<file path="config.mk">
export PLATFORM = ihp-sg13g2
export DESIGN_NAME = load_access_ctrl
export DESIGN_NICKNAME = d
export VERILOG_FILES = /design/src/rtl/load_access_ctrl_pkg.sv /design/src/rtl/load_size_decode.sv /design/src/rtl/load_access_ctrl.sv
export SDC_FILE = /design/constraint.sdc
export NUM_CORES = 1
export LEC_CHECK = 0
export BUFFER_PORTS_ARGS = -buffer_cell sg13g2_buf_2
export CAP_MARGIN = 20
export CORE_MARGIN = 30
export CORE_UTILIZATION = 34
export CTS_BUF_LIST = sg13g2_buf_8 sg13g2_buf_16
export DETAILED_ROUTE_END_ITERATION = 16
export HOLD_SLACK_MARGIN = 0.05
export PLACE_DENSITY = 0.7
export SLEW_MARGIN = 20
export SYNTH_ARGS = -nofsm -noshare
export SYNTH_HDL_FRONTEND = slang
export SYNTH_HIERARCHICAL = 1
export SYNTH_SLANG_ARGS = --single-unit
</file>
<file path="constraint.sdc">
create_clock -name clk -period 1.32 [get_ports clk]
set_input_delay 0.066 -clock clk [delete_from_list [all_inputs] [get_ports clk]]
set_output_delay 0.066 -clock clk [all_outputs]
set_load 0.02 [all_outputs]
</file>
<file path="src/rtl/load_access_ctrl_pkg.sv">
// rtl/load_access_ctrl_pkg.sv - shared FSM state and access-size encodings for the load controller
package load_access_ctrl_pkg;

    typedef enum logic [2:0] {
        ST_IDLE  = 3'd0,
        ST_ADDR  = 3'd1,
        ST_RESP  = 3'd2,
        ST_OUT   = 3'd3,
        ST_DRAIN = 3'd4
    } state_t;

    localparam logic [1:0] SIZE_BYTE   = 2'd0;
    localparam logic [1:0] SIZE_HALF   = 2'd1;
    localparam logic [1:0] SIZE_WORD   = 2'd2;
    localparam logic [1:0] SIZE_DOUBLE = 2'd3;

endpackage

</file>
<file path="src/rtl/load_size_decode.sv">
// rtl/load_size_decode.sv - one-hot size/sign decode and natural-alignment check for a load request
module load_size_decode
    import load_access_ctrl_pkg::*;
#(
    parameter int DATA_WIDTH = 64
) (
    input  logic [1:0] i_size,
    input  logic       i_sign,
    input  logic [2:0] i_addr_lo,
    output logic       o_is_byte,
    output logic       o_is_half,
    output logic       o_is_word,
    output logic       o_is_double,
    output logic       o_is_sign,
    output logic       o_misalign
);

    always_comb begin
        o_is_byte   = 1'b0;
        o_is_half   = 1'b0;
        o_is_word   = 1'b0;
        o_is_double = 1'b0;
        o_misalign  = 1'b0;
        o_is_sign   = i_sign;
        case (i_size)
            SIZE_BYTE: o_is_byte = 1'b1;
            SIZE_HALF: begin
                o_is_half  = 1'b1;
                o_misalign = i_addr_lo[0];
            end
            SIZE_WORD: begin
                o_is_word  = 1'b1;
                o_misalign = |i_addr_lo[1:0];
            end
            default: begin
                // a double cannot be fetched in one beat on a 32-bit bus
                o_is_double = 1'b1;
                o_misalign  = (DATA_WIDTH == 32) ? 1'b1 : (|i_addr_lo);
            end
        endcase
    end

endmodule

</file>
<file path="src/rtl/load_access_ctrl.sv">
// rtl/load_access_ctrl.sv - single-outstanding load sequencer between the pipeline, the read bus and the aligner
module load_access_ctrl
    import load_access_ctrl_pkg::*;
#(
    parameter int DATA_WIDTH = 64,
    parameter int ADDR_WIDTH = 64,
    parameter int OFF_WIDTH  = DATA_WIDTH / 32
) (
    input  logic                  clk,
    input  logic                  rst,
    input  logic                  flush,
    input  logic                  req_valid,
    output logic                  req_ready,
    input  logic [ADDR_WIDTH-1:0] req_addr,
    input  logic [1:0]            req_size,
    input  logic                  req_sign,
    output logic                  ar_valid,
    input  logic                  ar_ready,
    output logic [ADDR_WIDTH-1:0] ar_addr,
    input  logic                  r_valid,
    output logic                  r_ready,
    input  logic [DATA_WIDTH-1:0] r_data,
    input  logic                  r_err,
    output logic                  ld_valid,
    input  logic                  ld_ready,
    output logic [DATA_WIDTH-1:0] pre_data,
    output logic [OFF_WIDTH:0]    data_offset,
    output logic                  is_byte,
    output logic                  is_half,
    output logic                  is_word,
    output logic                  is_double,
    output logic                  is_sign,
    output logic                  ld_misalign,
    output logic                  ld_fault
);

    localparam logic [ADDR_WIDTH-1:0] BEAT_MASK =
        {{(ADDR_WIDTH-OFF_WIDTH-1){1'b1}}, {(OFF_WIDTH+1){1'b0}}};

    state_t                r_state;
    state_t                w_next;
    logic [ADDR_WIDTH-1:0] r_addr;
    logic [DATA_WIDTH-1:0] r_pre_data;
    logic                  r_is_byte, r_is_half, r_is_word, r_is_double, r_is_sign;
    logic                  r_misalign, r_fault, r_flush_pend;
    logic                  w_accept;
    logic                  w_dec_byte, w_dec_half, w_dec_word, w_dec_double, w_dec_sign, w_dec_misalign;

    load_size_decode #(.DATA_WIDTH(DATA_WIDTH)) u_size_decode (
        .i_size      (req_size),
        .i_sign      (req_sign),
        .i_addr_lo   (req_addr[2:0]),
        .o_is_byte   (w_dec_byte),
        .o_is_half   (w_dec_half),
        .o_is_word   (w_dec_word),
        .o_is_double (w_dec_double),
        .o_is_sign   (w_dec_sign),
        .o_misalign  (w_dec_misalign)
    );

    assign w_accept = (r_state == ST_IDLE) && req_valid && !flush;

    always_ff @(posedge clk) begin
        if (rst) r_state <= ST_IDLE;
        else     r_state <= w_next;
    end

    always_comb begin
        w_next = r_state;
        case (r_state)
            ST_IDLE:  if (w_accept) w_next = w_dec_misalign ? ST_OUT : ST_ADDR;
            // an issued address must complete before the flush can take effect
            ST_ADDR:  if (ar_ready) w_next = (flush || r_flush_pend) ? ST_DRAIN : ST_RESP;
            ST_RESP: begin
                if (r_valid)    w_next = flush ? ST_IDLE : ST_OUT;
                else if (flush) w_next = ST_DRAIN;
            end
            ST_OUT:   if (flush || ld_ready) w_next = ST_IDLE;
            ST_DRAIN: if (r_valid) w_next = ST_IDLE;
            default:  w_next = ST_IDLE;
        endcase
    end

    always_comb begin
        req_ready = (r_state == ST_IDLE);
        ar_valid  = (r_state == ST_ADDR);
        r_ready   = (r_state == ST_RESP) || (r_state == ST_DRAIN);
        ld_valid  = (r_state == ST_OUT);
    end

    always_ff @(posedge clk) begin
        if (rst) begin
            r_addr       <= '0;
            r_pre_data   <= '0;
            r_is_byte    <= 1'b0;
            r_is_half    <= 1'b0;
            r_is_word    <= 1'b0;
            r_is_double  <= 1'b0;
            r_is_sign    <= 1'b0;
            r_misalign   <= 1'b0;
            r_fault      <= 1'b0;
            r_flush_pend <= 1'b0;
        end else begin
            if (w_accept) begin
                r_addr      <= req_addr;
                r_is_byte   <= w_dec_byte;
                r_is_half   <= w_dec_half;
                r_is_word   <= w_dec_word;
                r_is_double <= w_dec_double;
                r_is_sign   <= w_dec_sign;
                r_misalign  <= w_dec_misalign;
                r_fault     <= 1'b0;
            end
            r_flush_pend <= (r_state == ST_ADDR) && !ar_ready && (flush || r_flush_pend);
            if ((r_state == ST_RESP) && r_valid && !flush) begin
                r_pre_data <= r_data;
                r_fault    <= r_err;
            end
        end
    end

    assign ar_addr     = r_addr & BEAT_MASK;
    assign pre_data    = r_pre_data;
    assign data_offset = r_addr[OFF_WIDTH:0];
    assign is_byte     = r_is_byte;
    assign is_half     = r_is_half;
    assign is_word     = r_is_word;
    assign is_double   = r_is_double;
    assign is_sign     = r_is_sign;
    assign ld_misalign = r_misalign && ld_valid;
    assign ld_fault    = r_fault && ld_valid;

endmodule
</file>
==> metrics.md, run 1 <==
| Metric | Value |
|---|---|
| Max-cap check violation count | `0` |
| Post-DP Area | `~15000 µm²` |
| Layout Skew | `about 6.3 ps` |
| Netlist cell types | `29` |
| Vias in the first global route | `between 6000 and 7000` |
| Worst hold path class | `primary input to flip-flop` |
| Detailed placement HPWL | `~27 mm` |
| Die W | `248 µm` |
| Avg Cell Area, Syn | `~18 µm²` |
| 1st-pass router iterations | `4` |
| Tap Cells | `0` |
| Sequential fraction of the synthesis area | `0.568` |
| Grt total ovfl | `0` |
| Count leader, synth | `nand2_1` |
| TritonCTS clock tree | `done` |
| Failing checks | `max-fanout violations` |
| Mapped Cells | `~650` |
| Antenna violations before repair | `0` |
| CP Class | `flip-flop to flip-flop` |
| Fin crit period | `1210 ps` |
| Headroom to the max-slew limit | `0.899` |
| Pwr dens | `703 nW/µm²` |
| RSZ-0062 raised after global routing | `false` |
| CTS clk-pin slew, worst paths | `about 30 ps` |
| FP Rows | `between 40 and 50` |
| YS warnings | `4` |
| Worst-skew pair later-pin latency | `370 ps` |
| Ant. Diodes | `0` |
| Vias per inst | `roughly 4.9` |
| Gp weighted congestion | `roughly 0.6` |
| P&R area growth vs syn | `60.0%` |
| Core ar. | `34700 µm²` |
| Status | `finished, violations left` |
| Crit-path max FO | `8` |
| Synth top area share | `0.568` |
| Final Hold Violating Endpoints | `0` |
| Final instance area | `19200 µm²` |
| Tcrit/Tclk final | `0.913` |
| Max-fanout violation count | `1` |
| Type of origin of the critical path | `flip-flop` |
| WP data arrival | `about 1500 ps` |
| DRC | `0` |
| Inserted Clock Buffers | `approximately 50` |
| Clk buf depth | `3` |
| WP data required | `roughly 1600 ps` |
| Starting Density | `0.346` |
| Die Y | `~250 µm` |
| Final Slew Violations | `0` |
| Layout Utilization | `0.553` |
| Setup crit end kind | `flip-flop` |
| Synth area leader | `dfrbpq_1` |
| Ports | `around 280` |
| Fmax | `830 MHz` |
| CTS H-tree depth | `5` |
| Final setup TNS | `0 ps` |
| Largest net degree at the start of global routing | `17` |
| GR Util All Layers | `0.0776` |
| Fillcell total | `1800` |
| Iter 0 DRT Violations | `a little over 300` |
| Vias | `roughly 6400` |
| CTS sink count | `139` |
| Final setup violation count | `0` |
| IO buf count | `around 280` |
| Share of cells above drive strength 1 | `0.358` |
| First-pass GRT wire length | `52.9 mm` |
| Yosys reg bits | `roughly 140` |
| Leak | `1140 nW` |
| Synth top area cells | `dfrbpq_1 57%, nand2_1 13%, a21oi_1 6.8%` |
| Peak VDD IR | `between 0.02 and 0.03 V` |
| Mapped cell area | `roughly 12000 µm²` |
| Die ar. | `61400 µm²` |
| Antenna Nets Post-Route | `0` |
| Clock Tree Root | `buf_8` |
| Fin nets | `1426` |
| Wirelength per Cell | `roughly 28 µm` |
| Ys flop type | `dfrbpq_1` |
| Worst Tran Pin Value | `around 250 ps` |
| Synth top cells by count | `219 x nand2_1, 139 x dfrbpq_1, 90 x a21oi_1` |
| Total Wirelength | `~36 mm` |
==> worst max-delay path, cell delays in order, from the launching register on <==
cell      delay, ps
dfrbpq_2        200
nor2_2          110
and3_2          260
buf_2           110
buf_1           220
nand2_1         100
a21oi_1          70
==> state kept, by name, summed over array words and instances, names as in the netlist <==
| name | count |
|---|---|
| pre_data | 64 |
| r_addr | 64 |
| r_state | 3 |
| is_byte | 1 |
| is_double | 1 |
| is_half | 1 |
| is_sign | 1 |
| is_word | 1 |
| r_fault | 1 |
| r_flush_pend | 1 |
| r_misalign | 1 |
==> cell type report <==
cell class,instances,area [µm²],share of cell area
multi-input combinational,454,4140,0.216
tie,142,1030,0.0537
clock inverter,11,59.9,0.00312
clock buffer,49,1500,0.0784
timing repair buffer,500,5630,0.294
sequential,139,6810,0.355
inverter,1,5.44,0.000284
==> what timing repair did <==
item | in CTS | in global routing
hold endpoints to repair | 137 | 0
resized for setup | 2 | 2
setup endpoints to repair | 10 | 7
hold buffers | 140 | 0
setup buffers | 0 | 0
==> report_power, final <==
| group | internal (mW) | switching (mW) |
|---|---|---|
| clock | 3.61 | 1.57 |
| sequential | 6.17 | 0.120 |
| combinational | 0.936 | 1.07 |
| total | 10.7 | 2.76 |
==> through the flow <==
| step | hold WS, ps | setup WS (ps) | std cells | total power, mW |
|---|---|---|---|---|
| floorplan | 165 | 328 | 791 | 7.50 |
| global placement | 234 | 159 | 1095 | 8.04 |
| detailed placement | 235 | 20.6 | 1096 | 8.06 |
| CTS | 209 | 14.3 | 1296 | 13.5 |
| global route | 219 | 7.58 | 1296 | 14.0 |
| finish | 244 | 115 | 1296 | 13.5 |
==> logic make-up after synthesis <==
logic type             after synthesis  share of synthesized area
DFF                                139                      0.568
buffers and inverters               56                     0.0858
other                                2                    0.00121
and+or+nand+nor                    306                      0.207
AOI/OAI and AO/OA                  145                      0.133
muxes                                3                    0.00454
==> per-layer routing <==
layer   vias up  GRT usage  wire (µm)
Metal3      101      0.129      16800
Metal1     3365          -          -
Metal5        -          0          0
Metal2     2904      0.186      18800
Metal4        0   0.000423        643
==> layout by cell type, fill, tap and decap left out, types with 4 or more instances in the layout <==
cell             n
nand2_1        219
nor2b_1          4
dfrbpq_1       138
buf_16          16
buf_2          292
and2_1           5
dlygate4sd3_1  140
a21oi_1         90
nand2b_1         4
inv_1           12
tiehi          139
nand2_2         50
a21oi_2         51
buf_8           44
buf_1           54
nor2_1           7
==> final timing paths <==
path,from,cells past startpoint,to,slack (ps)
hold / removal,r_data[43],4,pre_data[43],240
setup / recovery,r_state[0],6,pre_data[11],110
hold reg to reg,r_addr[49],2,r_addr[49],300
setup reg to reg,r_state[0],6,pre_data[11],110
Note: power is estimated with default switching activity, not from simulation.
==> run 2, diff against run 1 <==
- CELL_PAD_IN_SITES_DETAIL_PLACEMENT: default -> 1
- CELL_PAD_IN_SITES_GLOBAL_PLACEMENT: default -> 1
- PLACE_DENSITY: 0.7 -> 0.86
- clock period: 1.32 -> 0.95 ns (I/O delays scaled with it)
==> metrics.md, run 2 (same netlist as run 1, synthesis figures left out) <==
| Metric | Value |
|---|---|
| Clock Tree Root | `buf_8` |
| Inserted Clock Buffers | `49 (unchanged)` |
| Core ar. | `34700 µm² (unchanged)` |
| Gp weighted congestion | `0.605 (+0.36%)` |
| Iter 0 DRT Violations | `485 (+59%)` |
| Fillcell total | `2051 (+14%)` |
| Fin crit period | `1160 ps (-44.6 ps)` |
| Vias per inst | `5.37 (+9.3%)` |
| TritonCTS clock tree | `done` |
| Multi-input logic area | `5220 µm² (+26%)` |
| Starting Density | `0.346 (unchanged)` |
| Pwr dens | `939 nW/µm² (+34%)` |
| Fmax | `861 MHz (+3.8%)` |
| First-pass GRT wire length | `70.5 mm (+33%)` |
| CTS sink count | `139 (unchanged)` |
| Share of cells above drive strength 1 | `0.582 (+0.224)` |
| 1st-pass router iterations | `5 (+1)` |
| Layout Utilization | `0.652 (+0.0988)` |
| Wirelength per Cell | `37.8 µm (+35%)` |
| Dpl ws | `-182 ps (-203 ps)` |
| CTS H-tree depth | `5 (unchanged)` |
| Tap Cells | `0 (unchanged)` |
| Layout Skew | `13.2 ps (+6.84 ps)` |
| Worst-skew pair later-pin latency | `380 ps (about the same)` |
| Clk buf depth | `3 (unchanged)` |
| IO buf count | `277 (unchanged)` |
| Pint | `16.3 mW (+52%)` |
| Failing checks | `max-fanout violations, negative setup slack` |
| Post-route setup slack | `-211 ps (-325 ps)` |
| Total power | `21.2 mW (+57%)` |
| Fin nets | `1474 (+3.4%)` |
| Worst Tran Pin Value | `271 ps (+16.4 ps)` |
| Leak | `866 nW (-24%)` |
| Vias in the first global route | `7672 (+11%)` |
| Die ar. | `61400 µm² (unchanged)` |
| Reg-to-reg endpoint | `pre_data[11]` |
| Die Y | `248 µm (unchanged)` |
| Worst hold path class | `primary input to flip-flop` |
| Final Slew Violations | `0 (unchanged)` |
| Die W | `248 µm (unchanged)` |
| Setup crit end kind | `flip-flop` |
| Reg2Reg Depth | `8 (+2)` |
| Worst R2R Setup Slack | `-210 ps (-330 ps)` |
| WP data required | `1180 ps (-380 ps)` |
| P&R area growth vs syn | `88.6%` |
| Hold path cells | `5 (+1)` |
| Clk pwr share | `0.351 (-0.033)` |
| Max-fanout violation count | `1 (unchanged)` |
| Worst Hold Launch | `req_valid` |
| Ant. Diodes | `0 (unchanged)` |
| Reg area | `6810 µm² (about the same)` |
| Max-cap check violation count | `0 (unchanged)` |
| Antenna violations before repair | `0 (unchanged)` |
| Sw power | `4.88 mW (+77%)` |
| Sequential Power Share | `0.415 (-0.052)` |
| GR Util All Layers | `0.106 (+0.0282)` |
| Sw Share | `0.230 (+0.0254)` |
| CTS clk-pin slew, worst paths | `30 ps (about the same)` |
| Vias | `7222 (+13%)` |
| Final hold slack | `109 ps (-136 ps)` |
| Final Hold Violating Endpoints | `0 (unchanged)` |
| Antenna Nets Post-Route | `0 (unchanged)` |
| Comb power frac | `0.234 (+0.085)` |
| Min-Delay Endpoint | `r_state[1]` |
| WP data arrival | `1390 ps (-60 ps)` |
| Headroom to the max-slew limit | `0.892 (-0.00653)` |
| Crit-path max FO | `7 (-1)` |
| Type of origin of the critical path | `flip-flop` |
| Largest net degree at the start of global routing | `17 (unchanged)` |
| RSZ-0062 raised after global routing | `true` |
| Most frequent cells in the layout | `292 x buf_2, 213 x nand2_2, 139 x tiehi` |
| FP Rows | `49 (unchanged)` |
| Ports | `281 (unchanged)` |
| Total Wirelength | `50.9 mm (+40%)` |
| Commonest non-fill, non-tap cell in the layout | `buf_2` |
| Peak VDD IR | `0.0157 V (-41%)` |
| DRC | `0 (unchanged)` |
| CP Class | `flip-flop to flip-flop` |
| Grt total ovfl | `0 (unchanged)` |
| Tcrit/Tclk final | `1.22 (+0.309)` |
| Status | `finished, violations left` |
| Detailed placement HPWL | `29.8 mm (+11%)` |
| Worst r2r src | `r_state[0]` |
| Final setup violation count | `144 (+144)` |
## run 2: cell types whose count changed in the layout (fill, tap and decap cells not counted), moves of 18 or more
cell     before  now
nand2_1     219   56
nand2_2      50  213
a21oi_1      90    8
a21oi_2      51  133
buf_16       16   61
buf_8        44   62
## run 2: how the worst max path moves through the flow
| stage | start | endpoint | slack, ps |
|---|---|---|---|
| floorplan | r_state[1] | pre_data[18] | -0.7 |
| global placement | r_state[0] | is_word | -40 |
| detailed placement | r_state[0] | r_addr[5] | -180 |
| CTS | r_state[1] | req_ready | -160 |
| global route | r_state[0] | pre_data[11] | -260 |
| finish | r_state[0] | pre_data[11] | -210 |
## run 2: worst max-delay path: stages (launching register included)
cell and delay, ps:
dfrbpq_2 200, nor2_2 80, buf_2 100, buf_1 80, and3_2 220, buf_16 120
buf_16 80, nand2_2 60, a21oi_2 100
## run 2: timing repair
item                                    4_1_cts  5_1_grt
hold endpoints to repair                    138        0
hold buffers                                138        0
setup buffers                                19       17
pin swaps                                   146       98
endpoints found under the setup margin      139      144
resized for setup                           322       92
## run 2: final cells by class
cell class,instances,area share
timing repair buffer,548,0.353
sequential,139,0.301
multi-input combinational,454,0.231
clock buffer,49,0.0665
tie,142,0.0456
clock inverter,11,0.00265
inverter,1,0.000241
## run 2: power by group through the flow
stage / clock (mW) / sequential (mW) / combinational, mW
CTS: 7.33 / 8.75 / 4.39
detailed placement: 0 / 8.80 / 2.69
finish: 7.45 / 8.80 / 4.98
floorplan: 0 / 9.01 / 1.40
global route: 7.79 / 8.82 / 5.25
global placement: 0 / 8.78 / 2.63
## run 2: per-layer routing
| layer | up-vias | GRT usage | wire length [µm] |
|---|---|---|---|
| Metal5 | - | 0 | 0 |
| Metal4 | 0 | 0.00303 | 1340 |
| Metal3 | 166 | 0.148 | 20000 |
| Metal2 | 3592 | 0.288 | 29500 |
| Metal1 | 3464 | - | - |
## run 2: metrics by stage
stage	instances	TNS, ps	area (µm²)
3_5_place_dp	1117	-7720	15700
4_1_cts	1333	-9960	22000
3_3_place_gp	1116	-1980	15700
2_1_floorplan	791	-27.0	13000
6_report	1344	-18710	22600
5_1_grt	1344	-26880	22600
==> run 3, diff against run 2 <==
- BUFFER_PORTS_ARGS: -buffer_cell sg13g2_buf_2 -> default
- DONT_BUFFER_PORTS: default -> 1
- PLACE_DENSITY: 0.86 -> 0.67
- SYNTH_HIERARCHICAL: 1 -> default
==> metrics.md, run 3 <==
| Metric | Value |
|---|---|
| Wirelength per Cell | `39.9 µm (+5.5%)` |
| Setup crit end kind | `flip-flop` |
| FP Rows | `47 (-4.1%)` |
| Type of origin of the critical path | `flip-flop` |
| Gp weighted congestion | `0.609 (+0.66%)` |
| Commonest non-fill, non-tap cell in the layout | `nand2_2` |
| WP data required | `1190 ps (about the same)` |
| Core ar. | `31600 µm² (-8.8%)` |
| GR Util All Layers | `0.0896 (-0.0162)` |
| Ant. Diodes | `0 (unchanged)` |
| Die Y | `239 µm (-3.6%)` |
| Total Wirelength | `41.2 mm (-19%)` |
| CP Class | `flip-flop to flip-flop` |
| Final Hold Violating Endpoints | `138 (+138)` |
| Tcrit/Tclk final | `1.24 (+0.0134)` |
| Worst Tran Pin Value | `283 ps (+11.9 ps)` |
| Reg-to-reg endpoint | `pre_data[33]` |
| Fin crit period | `1170 ps (+12.7 ps)` |
| Final hold slack | `-249 ps (-358 ps)` |
| Synth top cells by count | `263 x nand2_1, 139 x dfrbpq_1, 137 x a21oi_1` |
| Netlist cell types | `29 (unchanged)` |
| Largest net degree at the start of global routing | `140 (+123)` |
| Peak VDD IR | `0.0201 V (+28%)` |
| Ys flop type | `dfrbpq_1` |
| Detailed placement HPWL | `26.0 mm (-13%)` |
| Final setup violation count | `139 (-3.5%)` |
| Mapped cell area | `10900 µm² (-9.4%)` |
| Synth area leader | `dfrbpq_1` |
| DRC | `0 (unchanged)` |
| Fin nets | `1162 (-21%)` |
| Sequential fraction of the synthesis area | `0.627 (+0.0589)` |
| Share of cells above drive strength 1 | `0.355 (-0.227)` |
| Die ar. | `57000 µm² (-7.2%)` |
| Max-fanout violation count | `1 (unchanged)` |
| Status | `finished, violations left` |
| CP max stage delay | `190 ps (-30 ps)` |
| Final instance area | `19000 µm² (-16%)` |
| Reg2Reg Depth | `9 (+1)` |
| Layout Skew | `5.11 ps (-8.07 ps)` |
| Antenna violations before repair | `0 (unchanged)` |
| Synth top area share | `0.627 (+0.0589)` |
| CTS sink count | `139 (unchanged)` |
| Avg Cell Area, Syn | `17.0 µm² (-7.7%)` |
| Worst hold path class | `primary input to flip-flop` |
| Most frequent cells in the layout | `150 x nand2_2, 139 x tiehi, 137 x dfrbpq_1` |
| Clock Tree Root | `buf_8` |
| First-pass GRT wire length | `55.9 mm (-21%)` |
| TritonCTS clock tree | `done` |
| Crit-path max FO | `8 (+1)` |
| Leak | `890 nW (+2.8%)` |
| Grt total ovfl | `0 (unchanged)` |
| Mapped Cells | `639 (-1.8%)` |
| Final Slew Violations | `0 (unchanged)` |
| Worst-skew pair later-pin latency | `370 ps (about the same)` |
| CTS H-tree depth | `5 (unchanged)` |
| Starting Density | `0.343 (-0.00244)` |
| Die W | `239 µm (-3.6%)` |
| Failing checks | `negative hold slack, max-fanout violations, negative setup slack` |
| Tap Cells | `0 (unchanged)` |
| Yosys reg bits | `139 (unchanged)` |
| Headroom to the max-slew limit | `0.887 (-0.00476)` |
| Dpl ws | `-544 ps (-361 ps)` |
| CP max stage cell | `or4_1` |
| Most common cell on crit path | `buf_1` |
| CTS clk-pin slew, worst paths | `30 ps (about the same)` |
| P&R area growth vs syn | `74.6%` |
| Max-cap check violation count | `0 (unchanged)` |
| Post-route setup slack | `-224 ps (-12.7 ps)` |
| Hold path cells | `1 (-4)` |
| WP data arrival | `1410 ps (+20 ps)` |
| RSZ-0062 raised after global routing | `true` |
| Ports | `281 (unchanged)` |
| Synth top area cells | `dfrbpq_1 63%, nand2_1 18%, a21oi_1 11%` |
| Vias in the first global route | `6235 (-19%)` |
| Worst R2R Setup Slack | `-220 ps (about the same)` |
| Count leader, synth | `nand2_1` |
| Worst r2r src | `r_state[1]` |
| 1st-pass router iterations | `4 (-1)` |
| Inserted Clock Buffers | `49 (unchanged)` |
| YS warnings | `1 (-3)` |
| Antenna Nets Post-Route | `0 (unchanged)` |
| Iter 0 DRT Violations | `374 (-23%)` |
| Vias per inst | `5.63 (+4.7%)` |
| Pwr dens | `930 nW/µm² (-0.90%)` |
| IO buf count | `0 (-100%)` |
| Fmax | `852 MHz (-1.1%)` |
| Post-DP Area | `12600 µm² (-20%)` |
| Clk buf depth | `3 (unchanged)` |
| Crit-path cells | `buf_2 > nand2b_2 > buf_1 > or4_1 > buf_8 > buf_16 > buf_1 > nand2_1 > a21oi_1` |
| Min-Delay Endpoint | `pre_data[11]` |
| Worst Hold Launch | `rst` |
| Vias | `5807 (-20%)` |
run 3: cell types whose count changed in the layout (fill, tap and decap cells not counted), moves of 14 or more:
cell / change
nand2_1: +57
buf_2: -278
a21oi_1: +60
buf_1: -14
a21oi_2: -64
nand2_2: -63
run 3: logic make-up (layout without fill, tap and decap cells):
logic type,after synthesis,count (layout),synth area share
AOI/OAI and AO/OA,143,143,0.121
buffers and inverters,54,307,0.0394
DFF,139,139,0.627
muxes,1,1,0.00167
other,2,142,0.00134
and+or+nand+nor,300,300,0.209
run 3: through the flow:
stage	power, mW	cells	hold slack [ps]	util	setup TNS [ps]
2_1_floorplan	9.01	779	153	-	-2660
3_3_place_gp	9.31	808	155	0.397	-9040
3_5_place_dp	9.35	812	160	0.398	-24360
4_1_cts	17.3	1023	-237	0.566	-21590
5_1_grt	18.2	1032	-191	0.599	-32850
6_report	17.6	1032	-249	0.599	-21840
run 3: per-layer routing:
layer | GRT usage | wire length (µm) | up-vias
Metal3 | 0.143 | 18100 | 124
Metal4 | 0.00151 | 912 | 0
Metal2 | 0.222 | 22200 | 2854
Metal5 | 0 | 0 | -
Metal1 | - | - | 2829
run 3: critical path: cells and delay by family (launching register included):
kind / cells / cell delay (ps)
AO/OA/AOI/OAI: 1 / 90
buffers and inverters: 5 / 450
flip-flops: 1 / 180
AND/OR/NAND/NOR: 3 / 320
run 3: what timing repair did:
action / 4_1_cts / 5_1_grt
endpoints found under the hold margin: 139 / 138
pin swaps: 83 / 44
cloned: 0 / 0
setup endpoints to repair: 143 / 145
gates resized for setup: 212 / 154
hold buffers: 128 / 6
setup buffers: 30 / 10
run 3: how the worst max path moves through the flow:
stage,start,slack [ps],end
after floorplan,r_state[2],-70,pre_data[52]
after global placement,r_state[0],-140,r_state[0]
after detailed placement,r_state[0],-540,r_addr[25]
after CTS,r_state[0],-200,r_addr[61]
after global routing,r_state[0],-330,r_addr[62]
final,r_state[1],-220,pre_data[33]
run 3: cell type report:
class / instances / area [µm²]
fillers: 1854 / 12700
flip-flops and latches: 139 / 6810
repair buffers: 244 / 4970
multi-input cells: 444 / 4570
clock buffers: 49 / 1500
tie cells: 142 / 1030
clock inverters: 11 / 59.9
inverters: 3 / 16.3
run 3: power by group:
group / switching, mW / internal [mW]
Clock: 2.26 / 5.02
Combinational: 0.727 / 1.11
Sequential: 0.277 / 8.24
Total: 3.27 / 14.4
